**src/rtl/neuron_argmax_pkg.sv**
```systemverilog
// Shared sizing and state encoding for the output-layer argmax stage.
// Score widths match the neuron layer so the packed score bus lines up.
package neuron_argmax_pkg;

    localparam int NUM_NEURONS  = 10;
    localparam int OUTPUT_WIDTH = 26;
    localparam int CLASS_WIDTH  = 4;

    localparam logic [CLASS_WIDTH-1:0] LAST_IDX = CLASS_WIDTH'(NUM_NEURONS - 1);

    typedef enum logic {
        IDLE = 1'b0,
        SCAN = 1'b1
    } state_t;

endpackage

```
**src/rtl/neuron_argmax.sv**
```systemverilog
// Serial argmax over the neuron scores: snapshot on start, one signed compare
// per cycle, registered winner index/value with a one-cycle done pulse.
module neuron_argmax
    import neuron_argmax_pkg::*;
(
    input  logic                                clk,
    input  logic                                rst,
    input  logic [NUM_NEURONS*OUTPUT_WIDTH-1:0] IN_SCORES,
    input  logic                                start,
    output logic                                busy,
    output logic                                done,
    output logic [CLASS_WIDTH-1:0]              CLASS,
    output logic [OUTPUT_WIDTH-1:0]             MAX_SCORE
);

    state_t state, next_state;
    logic [CLASS_WIDTH-1:0] cnt;
    logic load, step, finish;

    logic signed [OUTPUT_WIDTH-1:0] snap_p0 [NUM_NEURONS];
    logic signed [OUTPUT_WIDTH-1:0] best_val_p0;
    logic        [CLASS_WIDTH-1:0]  best_idx_p0;

    logic signed [OUTPUT_WIDTH-1:0] cand;
    logic                           gt;
    logic signed [OUTPUT_WIDTH-1:0] win_val;
    logic        [CLASS_WIDTH-1:0]  win_idx;

    always_comb begin
        next_state = state;
        load       = 1'b0;
        step       = 1'b0;
        finish     = 1'b0;
        case (state)
            IDLE: begin
                if (start) begin
                    next_state = SCAN;
                    load       = 1'b1;
                end
            end
            SCAN: begin
                step = 1'b1;
                if (cnt == LAST_IDX) begin
                    next_state = IDLE;
                    finish     = 1'b1;
                end
            end
            default: next_state = IDLE;
        endcase
    end

    // Strict greater-than: an equal later score never displaces the current best,
    // so ties go to the lowest index.
    always_comb begin
        cand    = snap_p0[cnt];
        gt      = cand > best_val_p0;
        win_val = gt ? cand : best_val_p0;
        win_idx = gt ? cnt  : best_idx_p0;
    end

    always_ff @(posedge clk) begin
        if (rst) begin
            state     <= IDLE;
            cnt       <= '0;
            done      <= 1'b0;
            CLASS     <= '0;
            MAX_SCORE <= '0;
        end else begin
            state <= next_state;
            done  <= finish;
            if (load) begin
                cnt <= CLASS_WIDTH'(1);
            end else if (step) begin
                cnt <= cnt + CLASS_WIDTH'(1);
            end
            if (finish) begin
                CLASS     <= win_idx;
                MAX_SCORE <= win_val;
            end
        end
    end

    // Snapshot and running best are pure datapath; the FSM guards their use.
    always_ff @(posedge clk) begin
        if (load) begin
            for (int i = 0; i < NUM_NEURONS; i++) begin
                snap_p0[i] <= IN_SCORES[i*OUTPUT_WIDTH +: OUTPUT_WIDTH];
            end
            best_val_p0 <= IN_SCORES[0 +: OUTPUT_WIDTH];
            best_idx_p0 <= '0;
        end else if (step) begin
            best_val_p0 <= win_val;
            best_idx_p0 <= win_idx;
        end
    end

    assign busy = (state == SCAN);

endmodule

```
**config.mk**
```make
export PLATFORM = asap7
export DESIGN_NAME = neuron_argmax
export DESIGN_NICKNAME = d
export VERILOG_FILES = /design/src/rtl/neuron_argmax_pkg.sv /design/src/rtl/neuron_argmax.sv
export SDC_FILE = /design/constraint.sdc
export NUM_CORES = 1
export LEC_CHECK = 0
export CORE_ASPECT_RATIO = 0.6
export CORE_MARGIN = 1.5
export CORE_UTILIZATION = 35
export CORNER = WC
export DETAILED_ROUTE_END_ITERATION = 16
export DONT_BUFFER_PORTS = 1
export SLEW_MARGIN = 30
export SYNTH_ARGS = -nofsm -noshare
export SYNTH_HDL_FRONTEND = slang
export SYNTH_SLANG_ARGS = --single-unit
```
**constraint.sdc**
```tcl
# times in ps, capacitances in fF
create_clock -name clk -period 900 [get_ports clk]
set_input_delay 0 -clock clk [delete_from_list [all_inputs] [get_ports clk]]
set_output_delay 0 -clock clk [all_outputs]
set_load 0.5 [all_outputs]
```
== Word level (Yosys, flattened, before mapping) ==
Memory sizes are Yosys's and may differ from the RTL's.
Cells that the tools add are included.
Storage, ports and cells
  flip-flop bits (word level): 66
  latch bits: 0
  RAM bits: 260
  memory bits (read-only): 0
  input port bits: 263
  word-level logic and storage cells: 30
  memories: 1
Operators by class
  add/subtract/negate cells: 1
  $mul: 0
  divide/modulo/power cells: 0
  order comparisons: 1
  equal/unequal tests: 1
  shift operators: 0
  muxes and demuxes: 15
  bitwise operators: 1
  reduce and logical (&&, ||, !) cells: 2
Memories
  snap_p0: depth 10, width 26, rd ports 1, clocked after Yosys merged registers in 0, write ports 10, line neuron_argmax.sv:20  | logic signed [OUTPUT_WIDTH-1:0] snap_p0 [NUM_NEURONS];
Operators by type and width (count)
  $mux W26: 3
  $gt A26 B26 Y1: 1
  $mux W1: 10
  $add A4 B1 Y4 const B: 1
  $eq A4 B4 Y1 const B: 1
  $mux W4: 1
  $pmux W1 S2: 1
  $reduce_bool A2 Y1: 1
  $reduce_or A2 Y1: 1
  $not A1 Y1: 1

== Depth between registers and ports, before layout ==
Gate-level depths: netlist (run 1).
An unclocked memory read counts as a cell.
  word-level depth: 5
  depth in mapped cells: 18
  gate-level depth less buffers: 11

== Least setup slack after synthesis (run 1) ==
No wires, ideal clock.
  kind: register -> register
  from: register cnt[0]
  to: register MAX_SCORE[12]
  data arrival time: 780.1 ps
  path slack: 92.4 ps
  cell stages (with the launch flop): 18
  path buffers: 6
  period minus slack after synthesis: 807.6 ps
  cell sequence: DFFHQNx1 BUFx6f BUFx6f BUFx3 NAND2x1 OA211x2 OR3x1 AO33x2 OA22x2 AO221x1 NAND3x1 AO211x2 AOI211x1 BUFx3 BUFx4f OAI21x1 AO32x1 BUFx2
On the way
  word-level cells in the longest chain between the ends: 3
Ends and longest elaborated chain
  start, declared: line neuron_argmax.sv:17  | logic [CLASS_WIDTH-1:0] cnt;
  start signal, assigned: line neuron_argmax.sv:74  | cnt <= cnt + CLASS_WIDTH'(1);
  $mem_v2 Z10 W26 or $eq A4 B4 Y1 (tied branches)
  $gt A26 B26 Y1 or $mux W1 (tied branches): line neuron_argmax.sv:56, neuron_argmax.sv:43
  $mux W26 or $mux W1 (tied branches): line neuron_argmax.sv:57, neuron_argmax.sv:34
  end signal, assigned: line neuron_argmax.sv:78  | MAX_SCORE <= win_val;
  end, declared: line neuron_argmax.sv:13  | output logic [OUTPUT_WIDTH-1:0] MAX_SCORE
Parallel ways exist; a longest one is shown, timed or not.
A chain may end at the register's enable or synchronous reset.

== Worst setup path in the final report (run 1) ==
  from: register cnt[0]
  to: register best_val_p0[5]
On the way
  word-level cells in the longest chain between the ends: 5
Ends and longest elaborated chain
  $mem_v2 Z10 W26 *
  $gt A26 B26 Y1: line neuron_argmax.sv:56  | gt = cand > best_val_p0;
  $mux W26 *: line neuron_argmax.sv:57  | win_val = gt ? cand : best_val_p0;
  $mux W26 *: line neuron_argmax.sv:91  | end else if (step) begin
  $mux W26 *: line neuron_argmax.sv:85  | if (load) begin
  end signal, assigned: line neuron_argmax.sv:89  | best_val_p0 <= IN_SCORES[0 +: OUTPUT_WIDTH];
  end signal, assigned: line neuron_argmax.sv:92  | best_val_p0 <= win_val;
  end, declared: line neuron_argmax.sv:21  | logic signed [OUTPUT_WIDTH-1:0] best_val_p0;
Every way passes the cells marked *; elsewhere a longest branch is shown, timed or not. The select of a mux whose other input is x is not followed.

==> results of run 1 <==
## flip-flops by register name, summed over array words and instances (netlist names)
signal       count
snap_p0        260
MAX_SCORE       26
best_val_p0     26
CLASS            4
best_idx_p0      4
cnt              4
busy             1
done             1
## through the flow
step | power (mW) | hold WS (ps) | TNS [ps] | utilization (%)
finish | 1.05 | -73.3 | 0 | 45.8
global route | 1.08 | -76.6 | -225 | 45.8
CTS | 1.00 | -119 | 0 | 40.3
detailed placement | 0.719 | -2.17 | 0 | 34.9
global placement | 0.718 | -2.27 | 0 | 34.9
floorplan | 0.686 | -7.00 | 0 | -
## per-layer routing
layer	track usage [%]	up-vias	routed length, um
M1	-	7729	-
M2	23.3	10900	2830
M3	17.5	1499	3440
M4	4.38	253	1020
M5	3.36	8	336
M6	0	2	5
M7	0	-	3
## synthesized netlist by cell type, drive strengths merged (2+ instances only)
master	count	share of area [%]
OR3	50	1.9
AOI22	8	0.50
AND3	66	2.5
AOI221	4	0.35
MAJ	7	0.39
NAND2	68	2.6
NOR3	2	0.14
OR2	15	0.56
AO221	21	1.3
OA31	2	0.19
OAI22	4	0.25
DFFHQN	326	41
AOI21	31	1.6
OA21	19	0.83
OR4	5	0.22
INV	130	2.4
XNOR2	19	1.3
AOI211	28	2.1
AO32	49	2.5
OA22	6	0.38
AO31	3	0.30
BUF	181	5.9
AND2	102	3.8
AO21	356	13
AND5	3	0.15
OAI21	25	1.3
AND4	6	0.26
OA211	57	2.9
NOR2	220	8.3
AO22	14	0.79
## placed cells by master (no fill, tap or decap), types with 49 or more instances in the layout
cell type | Yosys | routed
OA211x2 | 57 | 57
NAND2x1 | 68 | 68
AND3x1 | 66 | 66
AO32x1 | 49 | 49
DFFHQNx1 | 326 | 323
AND2x2 | 102 | 102
AO21x1 | 356 | 356
OR3x1 | 50 | 50
INVx1 | 129 | 127
BUFx2 | 160 | 872
NOR2x1 | 220 | 220
## worst max-delay path, stage by stage (launching register included)
cell and delay (ps):
DFFHQNx3 134, BUFx10 68, OA211x2 90, OR3x1 49, AO32x1 74, XNOR2x1 45, OA211x2 62, NAND3x1 31
AO211x2 56, AOI211x1 31, BUFx6f 52, BUFx2 58, OA211x2 57, AOI211x1 22
## area by class of cell
cell class | count | area (sq um)
fillers | 3138 | 355
multi-input cells | 1194 | 118
flip-flops and latches | 326 | 95.1
repair buffers | 899 | 68.3
clock buffers | 27 | 6.85
inverters | 130 | 5.76
well taps | 183 | 5.34
clock inverters | 6 | 0.802
## report_power, final
| group | switching, mW | internal, mW |
|---|---|---|
| Combinational | 0.160 | 0.194 |
| Clock | 0.124 | 0.127 |
| Sequential | 0.0397 | 0.405 |
| Total | 0.324 | 0.727 |
## repair_timing
item / CTS / global route
gates resized for setup: 0 / 9
endpoints found under the hold margin: 322 / 291
endpoints found under the setup margin: 0 / 31
hold buffers: 383 / 463
## kinds of logic (layout without fill, tap and decap cells)
kind of cell / Yosys count / in the layout
buf+inv: 311 / 1062
fa+ha+maj: 7 / 7
xor+xnor: 20 / 20
simple gates: 538 / 538
flops: 326 / 326
compound gates: 629 / 629
## worst max-delay path by stage
stage	start	cells after the start	endpoint	slack, ps
3_3_place_gp	cnt[0]	13	best_val_p0[9]	32
3_5_place_dp	cnt[1]	13	MAX_SCORE[10]	27
4_1_cts	cnt[1]	13	best_val_p0[21]	20
6_report	cnt[0]	13	best_val_p0[5]	9
5_1_grt	cnt[0]	13	best_val_p0[6]	-15
2_1_floorplan	cnt[0]	17	MAX_SCORE[12]	92
==> impl_metrics.ini, run 1 <==
[clock_network]
clock_latency_ps = 132
cts_inserted_buffers = 19
clkSinkCount = 326
cts_setup_buffers = 0
cts_tree = built
cts.clk_slew.worst_paths_ps = 27
clockBufferDepth = 3
clockRootBuffer = BUFx8
htreeDepth = 1

[floorplanning]
io-pin-count = 295
initial_core_util_pct = 35.5
core-area_sq_um = 656
die_w_um = 36.3
rows = 73
die_area_sq_um = 834
die_h_um = 23.0

[routing]
initialDrtViolationCount = 577
first_pass_iters = 4
wl_um = 7640
postRouteAntennaNets = 0
detail_route.wl_per_cell_um = 2.76
drc = 0
num_vias = 20400
via_per_inst = 7.39

[sta]
setup_violations = 0
final.setup.worst_slack_ps = 8.72
finalClockSkew_ps = 14.3
worstMarginPinSlew_ps = 210
fmax_mhz = 1120
timing.hold.ws_ps = -73.3
finalCritPeriodShare_pct = 99.0
hold_viol = 201
min_period_ps = 891
slew_headroom_pct = 34.4
rsz0062_at_grt = true
slew_viol_final = 0

[finish]
fin_nets = 2833
diodes = 0
layout-drive-gt1-share_pct = 45.3
final_cells = 2765
areaGrowthSynthToFinish_pct = 29.1
final_cell_area_sq_um = 301

[synthesis]
synth_adder_area_share_pct = 0.394
synth_seq_cells = 326
yosys.area_share.simple_pct = 20.4
syn_inst = 1831
synthXorXnorAreaFrac_pct = 1.38
synth_seq_area_share_pct = 40.8
synth_compound_area_share_pct = 28.7
async_flop_share_pct = 0
syn_nets = 2094
ys_warn_count = 7
syn_area_sq_um = 233
synth_comb_area_leader = compound AO/OA/AOI/OAI gates
synth_ff_type = DFFHQNx1
syn_avg_cell_area_sq_um = 0.127
ys_types = 39

[critical_path]
reg2reg_from = cnt[0]
rrSetupSlack_ps = 9
path_max_fanout = 65
worstPathRequired_ps = 1002
cp.arrival_ps = 994
r2r_cells = 13
cp-end-kind = flop
reg2reg_to = best_val_p0[5]
crit_type = reg2reg
critPathLaunchType = flop

[job]
cap_viol_max_count = 0

[grt]
overflow = 0
grt_pass1_wl_um = 10100
grt_pass1_vias = 16400
grt_max_degree = 91
grt_usage_pct = 9.84

[place]
port_buffers = 0
pre_cts_slack_ps = 26.6
dp_hpwl_um = 5310
place_congestion = 0.612
place_area_sq_um = 229
place_inst = 1878

[power_and_ir_drop]
p_per_area_nw_per_um2 = 3510
power_leakage_nw = 3510
ir_drop_mv = 1.53

[hold_path]
min_from = IN_SCORES[160]
whs_path_depth = 3
hold_path_end = snap_p0[6][4]
hold_path.class = in2reg

[outcome]
status = complete, but fails checks
violations = hold timing
Power figures use the tool's default switching activity.
==> inputs of run 2 (changes only) <==
==> constraint.sdc (replaced) <==
# times in ps, capacitances in fF
create_clock -name clk -period 1085 [get_ports clk]
set_input_delay 0 -clock clk [delete_from_list [all_inputs] [get_ports clk]]
set_output_delay 0 -clock clk [all_outputs]
set_load 0.5 [all_outputs]
==> impl_metrics.ini, run 2 (synthesis gave the netlist of run 1 again) <==
[routing]
wl_um = 7660
via_per_inst = 7.40
initialDrtViolationCount = 527
first_pass_iters = 4
drc = 0
m3_length_um = 3520
m2Wirelength_um = 2830
num_vias = 20400
m4_length_um = 998
detail_route.wl_per_cell_um = 2.78
postRouteAntennaNets = 0

[finish]
layout-drive-gt1-share_pct = 45.0
n_fill_cell = 3171
fin_nets = 2821
diodes = 0
final_cell_mix = BUFx2 (863), AO21x1 (356), DFFHQNx1 (323)
largest_register_ffs = 260
regMostFlops = snap_p0
areaGrowthSynthToFinish_pct = 28.8
reg_top3 = snap_p0: 260 flops, MAX_SCORE: 26 flops, best_val_p0: 26 flops
postLayoutCoreUtil_pct = 45.7
mostFrequentLayoutCell = BUFx2

[power_and_ir_drop]
p_per_area_nw_per_um2 = 2910
ir_drop_mv = 1.60
power_leakage_nw = 3500

[sta]
totalNegativeSetupSlack_ps = 0
timing.hold.ws_ps = -71.6
finalClockSkew_ps = 12.7
slew_headroom_pct = 32.3
fmax_mhz = 1040
finalCritPeriodShare_pct = 88.5
hold_viol = 205
slew_viol_final = 0
rsz0062_at_grt = false
final.setup.worst_slack_ps = 124
worstMarginPinSlew_ps = 217
setup_violations = 0
min_period_ps = 961

[outcome]
status = complete, but fails checks
violations = hold timing

[clock_network]
clockRootBuffer = BUFx8
cts.clk_slew.worst_paths_ps = 27
postCtsResizedCells = 0
clock_latency_ps = 130
cts_tree = built
cts_inserted_buffers = 18
clkSinkCount = 326
clockBufferDepth = 3
htreeDepth = 1

[job]
cap_viol_max_count = 0

[critical_path]
cp.arrival_ps = 1063
reg2reg_from = cnt[1]
reg2reg_to = MAX_SCORE[13]
worst-path-stages = 12
crit_chain = INVx1 -> AND2x2 -> AO221x1 -> OA21x2 -> XNOR2x2 -> AND5x1 -> AO221x1 -> AOI211x1 -> AOI211x1 -> BUFx3 -> OR3x1 -> AO32x1
rrSetupSlack_ps = 124
worst-path-buf-inv = 2
crit_type = reg2reg
worstPathRequired_ps = 1187
path_max_fanout = 46
startpoint = cnt[1]
critPathMaxStageDelay_ps = 127
critPathLaunchType = flop
crit_slowest_cell = DFFHQNx2
critPathTopFamily = compound AO/OA/AOI/OAI gates
cp-end-kind = flop
r2r_cells = 12

[floorplanning]
io-pin-count = 295
core-area_sq_um = 656
die_w_um = 36.3
initial_core_util_pct = 35.5
die_area_sq_um = 834
rows = 73
die_h_um = 23.0

[place]
place_congestion = 0.599
port_buffers = 0
dp_hpwl_um = 5320
pre_cts_slack_ps = 158

[grt]
grt_pass1_vias = 16400
grt_usage_pct = 9.84
grt_pass1_wl_um = 10100
overflow = 0
grt_max_degree = 92

[hold_path]
hold_path.class = in2reg
hold_path_end = snap_p0[4][22]
min_from = IN_SCORES[126]
whs_path_depth = 3
==> run 2: timing repair <==
item / CTS / global route
hold endpoints to repair: 322 / 295
setup buffers: 0 / 0
hold buffers: 383 / 461
==> run 2: stage by stage <==
stage          total power, mW  instances  area [sq um]  hold WS, ps
4_1_cts                  0.829       2288           265         -118
3_5_place_dp             0.597       1873           229        -2.02
5_1_grt                  0.894       2753           300        -78.5
6_report                 0.871       2753           300        -71.6
3_3_place_gp             0.595       1866           228       -0.352
2_1_floorplan            0.569       1831           233        -7.00
==> run 2: where the power goes <==
part           leakage [nW]  internal (mW)  switching, mW
clock                   153          0.104          0.101
sequential              983          0.336         0.0318
combinational          2360          0.160          0.134
total                  3500          0.600          0.268
==> run 2: worst max path at each step <==
stage,slack (ps),to
global placement,165,best_val_p0[19]
detailed placement,158,best_val_p0[19]
global route,107,MAX_SCORE[22]
CTS,148,best_val_p0[11]
finish,124,MAX_SCORE[13]
floorplan,277,MAX_SCORE[12]
==> run 2: worst register-to-register path, delay by kind of cell, from the launching register on <==
| family | cells | stage delay, ps |
|---|---|---|
| XOR/XNOR | 1 | 39 |
| buffers and inverters | 2 | 211 |
| AND/OR/NAND/NOR | 3 | 250 |
| AO/OA/AOI/OAI | 6 | 306 |
| flip-flops | 1 | 127 |
==> run 2: layout make-up <==
cell class	instances	area [sq um]	area share, %
multi-input cells	1194	118	39.5
flip-flops and latches	326	95.1	31.7
repair buffers	888	67.7	22.6
clock buffers	28	6.84	2.28
inverters	130	5.73	1.91
well taps	183	5.34	1.78
clock inverters	4	0.656	0.219
==> run 2: routing by layer <==
| layer | share of wire (%) | vias to the layer above | GRT usage [%] |
|---|---|---|---|
| M6 | 0.039 | 0 | 0 |
| M3 | 46 | 1439 | 17.9 |
| M1 | - | 7704 | - |
| M5 | 4.0 | 6 | 3.20 |
| M7 | 0 | - | 0 |
| M2 | 37 | 11000 | 22.4 |
| M4 | 13 | 263 | 4.98 |
==> inputs of run 3 (changes only) <==
--- a/config.mk
+++ b/config.mk
@@ -11,6 +11,7 @@
 export CORNER = WC
 export DETAILED_ROUTE_END_ITERATION = 16
 export DONT_BUFFER_PORTS = 1
+export REMOVE_ABC_BUFFERS = 1
 export SLEW_MARGIN = 30
 export SYNTH_ARGS = -nofsm -noshare
 export SYNTH_HDL_FRONTEND = slang
==> impl_metrics.ini, run 3 (synthesis gave the netlist of run 1 again) <==
[critical_path]
reg2reg_to = best_val_p0[19]
cp-end-kind = flop
timing.critical_path.mode_cell = AOI211x1
critPathMaxStageDelay_ps = 166
crit_path_end = best_val_p0[19]
worstPathRequired_ps = 1190
reg2reg_from = cnt[0]
r2r_cells = 13
crit_slowest_cell = DFFHQNx3
rrSetupSlack_ps = 83
crit_type = reg2reg
cp.arrival_ps = 1107
crit_chain = INVx4 -> BUFx5 -> AO21x1 -> AOI22x1 -> AO32x1 -> XNOR2x2 -> AND5x1 -> AO221x1 -> AOI211x1 -> AOI211x1 -> BUFx2 -> OR4x1 -> OA211x2
critPathLaunchType = flop
path_max_fanout = 41
startpoint = cnt[0]

[sta]
finalClockSkew_ps = 15.2
fmax_mhz = 998
slew_viol_final = 0
setup_violations = 0
timing.hold.ws_ps = -77.1
finalCritPeriodShare_pct = 92.3
slew_headroom_pct = 34.0
rsz0062_at_grt = false
worstMarginPinSlew_ps = 211
hold_viol = 217
min_period_ps = 1002

[finish]
areaGrowthSynthToFinish_pct = 28.6
reg_top3 = snap_p0: 260 flops, MAX_SCORE: 26 flops, best_val_p0: 26 flops
diodes = 0
layout-drive-gt1-share_pct = 45.2
postLayoutCoreUtil_pct = 45.7
final_cell_mix = BUFx2 (867), AO21x1 (355), DFFHQNx1 (323)
largest_register_ffs = 260
n_fill_cell = 3153
mostFrequentLayoutCell = BUFx2
regMostFlops = snap_p0
fin_nets = 2825

[routing]
first_pass_iters = 4
via_per_inst = 7.28
initialDrtViolationCount = 500
m3_length_um = 3190
detail_route.wl_per_cell_um = 2.55
m2Wirelength_um = 2810
drc = 0
m4_length_um = 737
postRouteAntennaNets = 0
wl_um = 7030
num_vias = 20100

[floorplanning]
die_h_um = 23.0
io-pin-count = 295
initial_core_util_pct = 35.5
die_w_um = 36.3
die_area_sq_um = 834
core-area_sq_um = 656
rows = 73

[power_and_ir_drop]
ir_drop_mv = 1.12
seqPwrFrac_pct = 42.2
pwr-share-clk_pct = 24.4
combPwrFrac_pct = 33.4
p_per_area_nw_per_um2 = 2910
netSwitchingPower_mw = 0.260
swShare_pct = 29.9
power_mw = 0.872
p_int_mw = 0.608
power_leakage_nw = 3500

[clock_network]
cts_inserted_buffers = 19
clockRootBuffer = BUFx8
clkSinkCount = 326
clock_latency_ps = 135
cts.clk_slew.worst_paths_ps = 26
clockBufferDepth = 3
htreeDepth = 1
postCtsResizedCells = 0
cts_tree = built

[place]
port_buffers = 0
dp_hpwl_um = 4440
place_congestion = 0.564

[grt]
grt_pass1_vias = 16500
overflow = 0
grt_usage_pct = 9.07
grt_pass1_wl_um = 9480
grt_max_degree = 78

[outcome]
status = complete, but fails checks
violations = hold timing

[job]
cap_viol_max_count = 0

[hold_path]
hold_path.class = in2reg
run 3: changes by cell type in the layout (fill, tap and decap cells not counted), sizes merged:
cell / delta
BUF: +3
CKINVDC: -1
INV: +2
run 3: worst min-delay path by stage:
stage / start / to / cells past startpoint
floorplan: rst / cnt[0] / 1
global placement: rst / cnt[0] / 1
detailed placement: rst / cnt[0] / 1
CTS: IN_SCORES[11] / snap_p0[0][11] / 2
global route: IN_SCORES[34] / snap_p0[1][8] / 3
finish: IN_SCORES[164] / snap_p0[6][8] / 3
run 3: cell type report:
cell class	instances	area (sq um)	share of cell area, %
Multi-Input combinational cell	1194	118	39.5
Sequential cell	326	95.1	31.8
Timing Repair Buffer	891	67.2	22.4
Clock buffer	28	7.20	2.40
Inverter	130	5.76	1.92
Tap cell	183	5.34	1.78
Clock inverter	5	0.525	0.175
run 3: through the flow:
stage          hold WS, ps  setup WS (ps)  setup TNS, ps  instance area, sq um  std cells
5_1_grt              -85.9           58.0              0                   300       2757
3_5_place_dp         -3.03            104              0                   229       1875
6_report             -77.1           83.4              0                   300       2757
4_1_cts               -125           90.5              0                   264       2290
2_1_floorplan        -7.00          -1468        -183788                   219       1650
3_3_place_gp         -4.04           91.6              0                   228       1869
run 3: per-layer routing:
metal | track usage (%) | vias up
M1 | - | 7712
M2 | 21.8 | 10900
M3 | 16.7 | 1235
M4 | 3.50 | 233
M5 | 2.59 | 2
M6 | 0 | 0
M7 | 0 | -
run 3: power groups by stage:
stage / registers, mW / logic (mW) / clock network [mW]
global placement: 0.375 / 0.211 / 0
global route: 0.370 / 0.305 / 0.224
floorplan: 0.375 / 0.206 / 0
CTS: 0.367 / 0.249 / 0.215
finish: 0.368 / 0.291 / 0.213
detailed placement: 0.375 / 0.215 / 0
run 3: timing repair:
item | in CTS | in global routing
hold buffers | 382 | 460
setup buffers | 0 | 0
hold endpoints to repair | 322 | 291
run 3: critical path, delay by kind of cell, from the launching register on:
family,cells,cell delay [ps]
buffers and inverters,3,279
and+or+nand+nor,2,127
DFF,1,166
AOI/OAI and AO/OA,7,319
xor gates and xnor gates,1,51
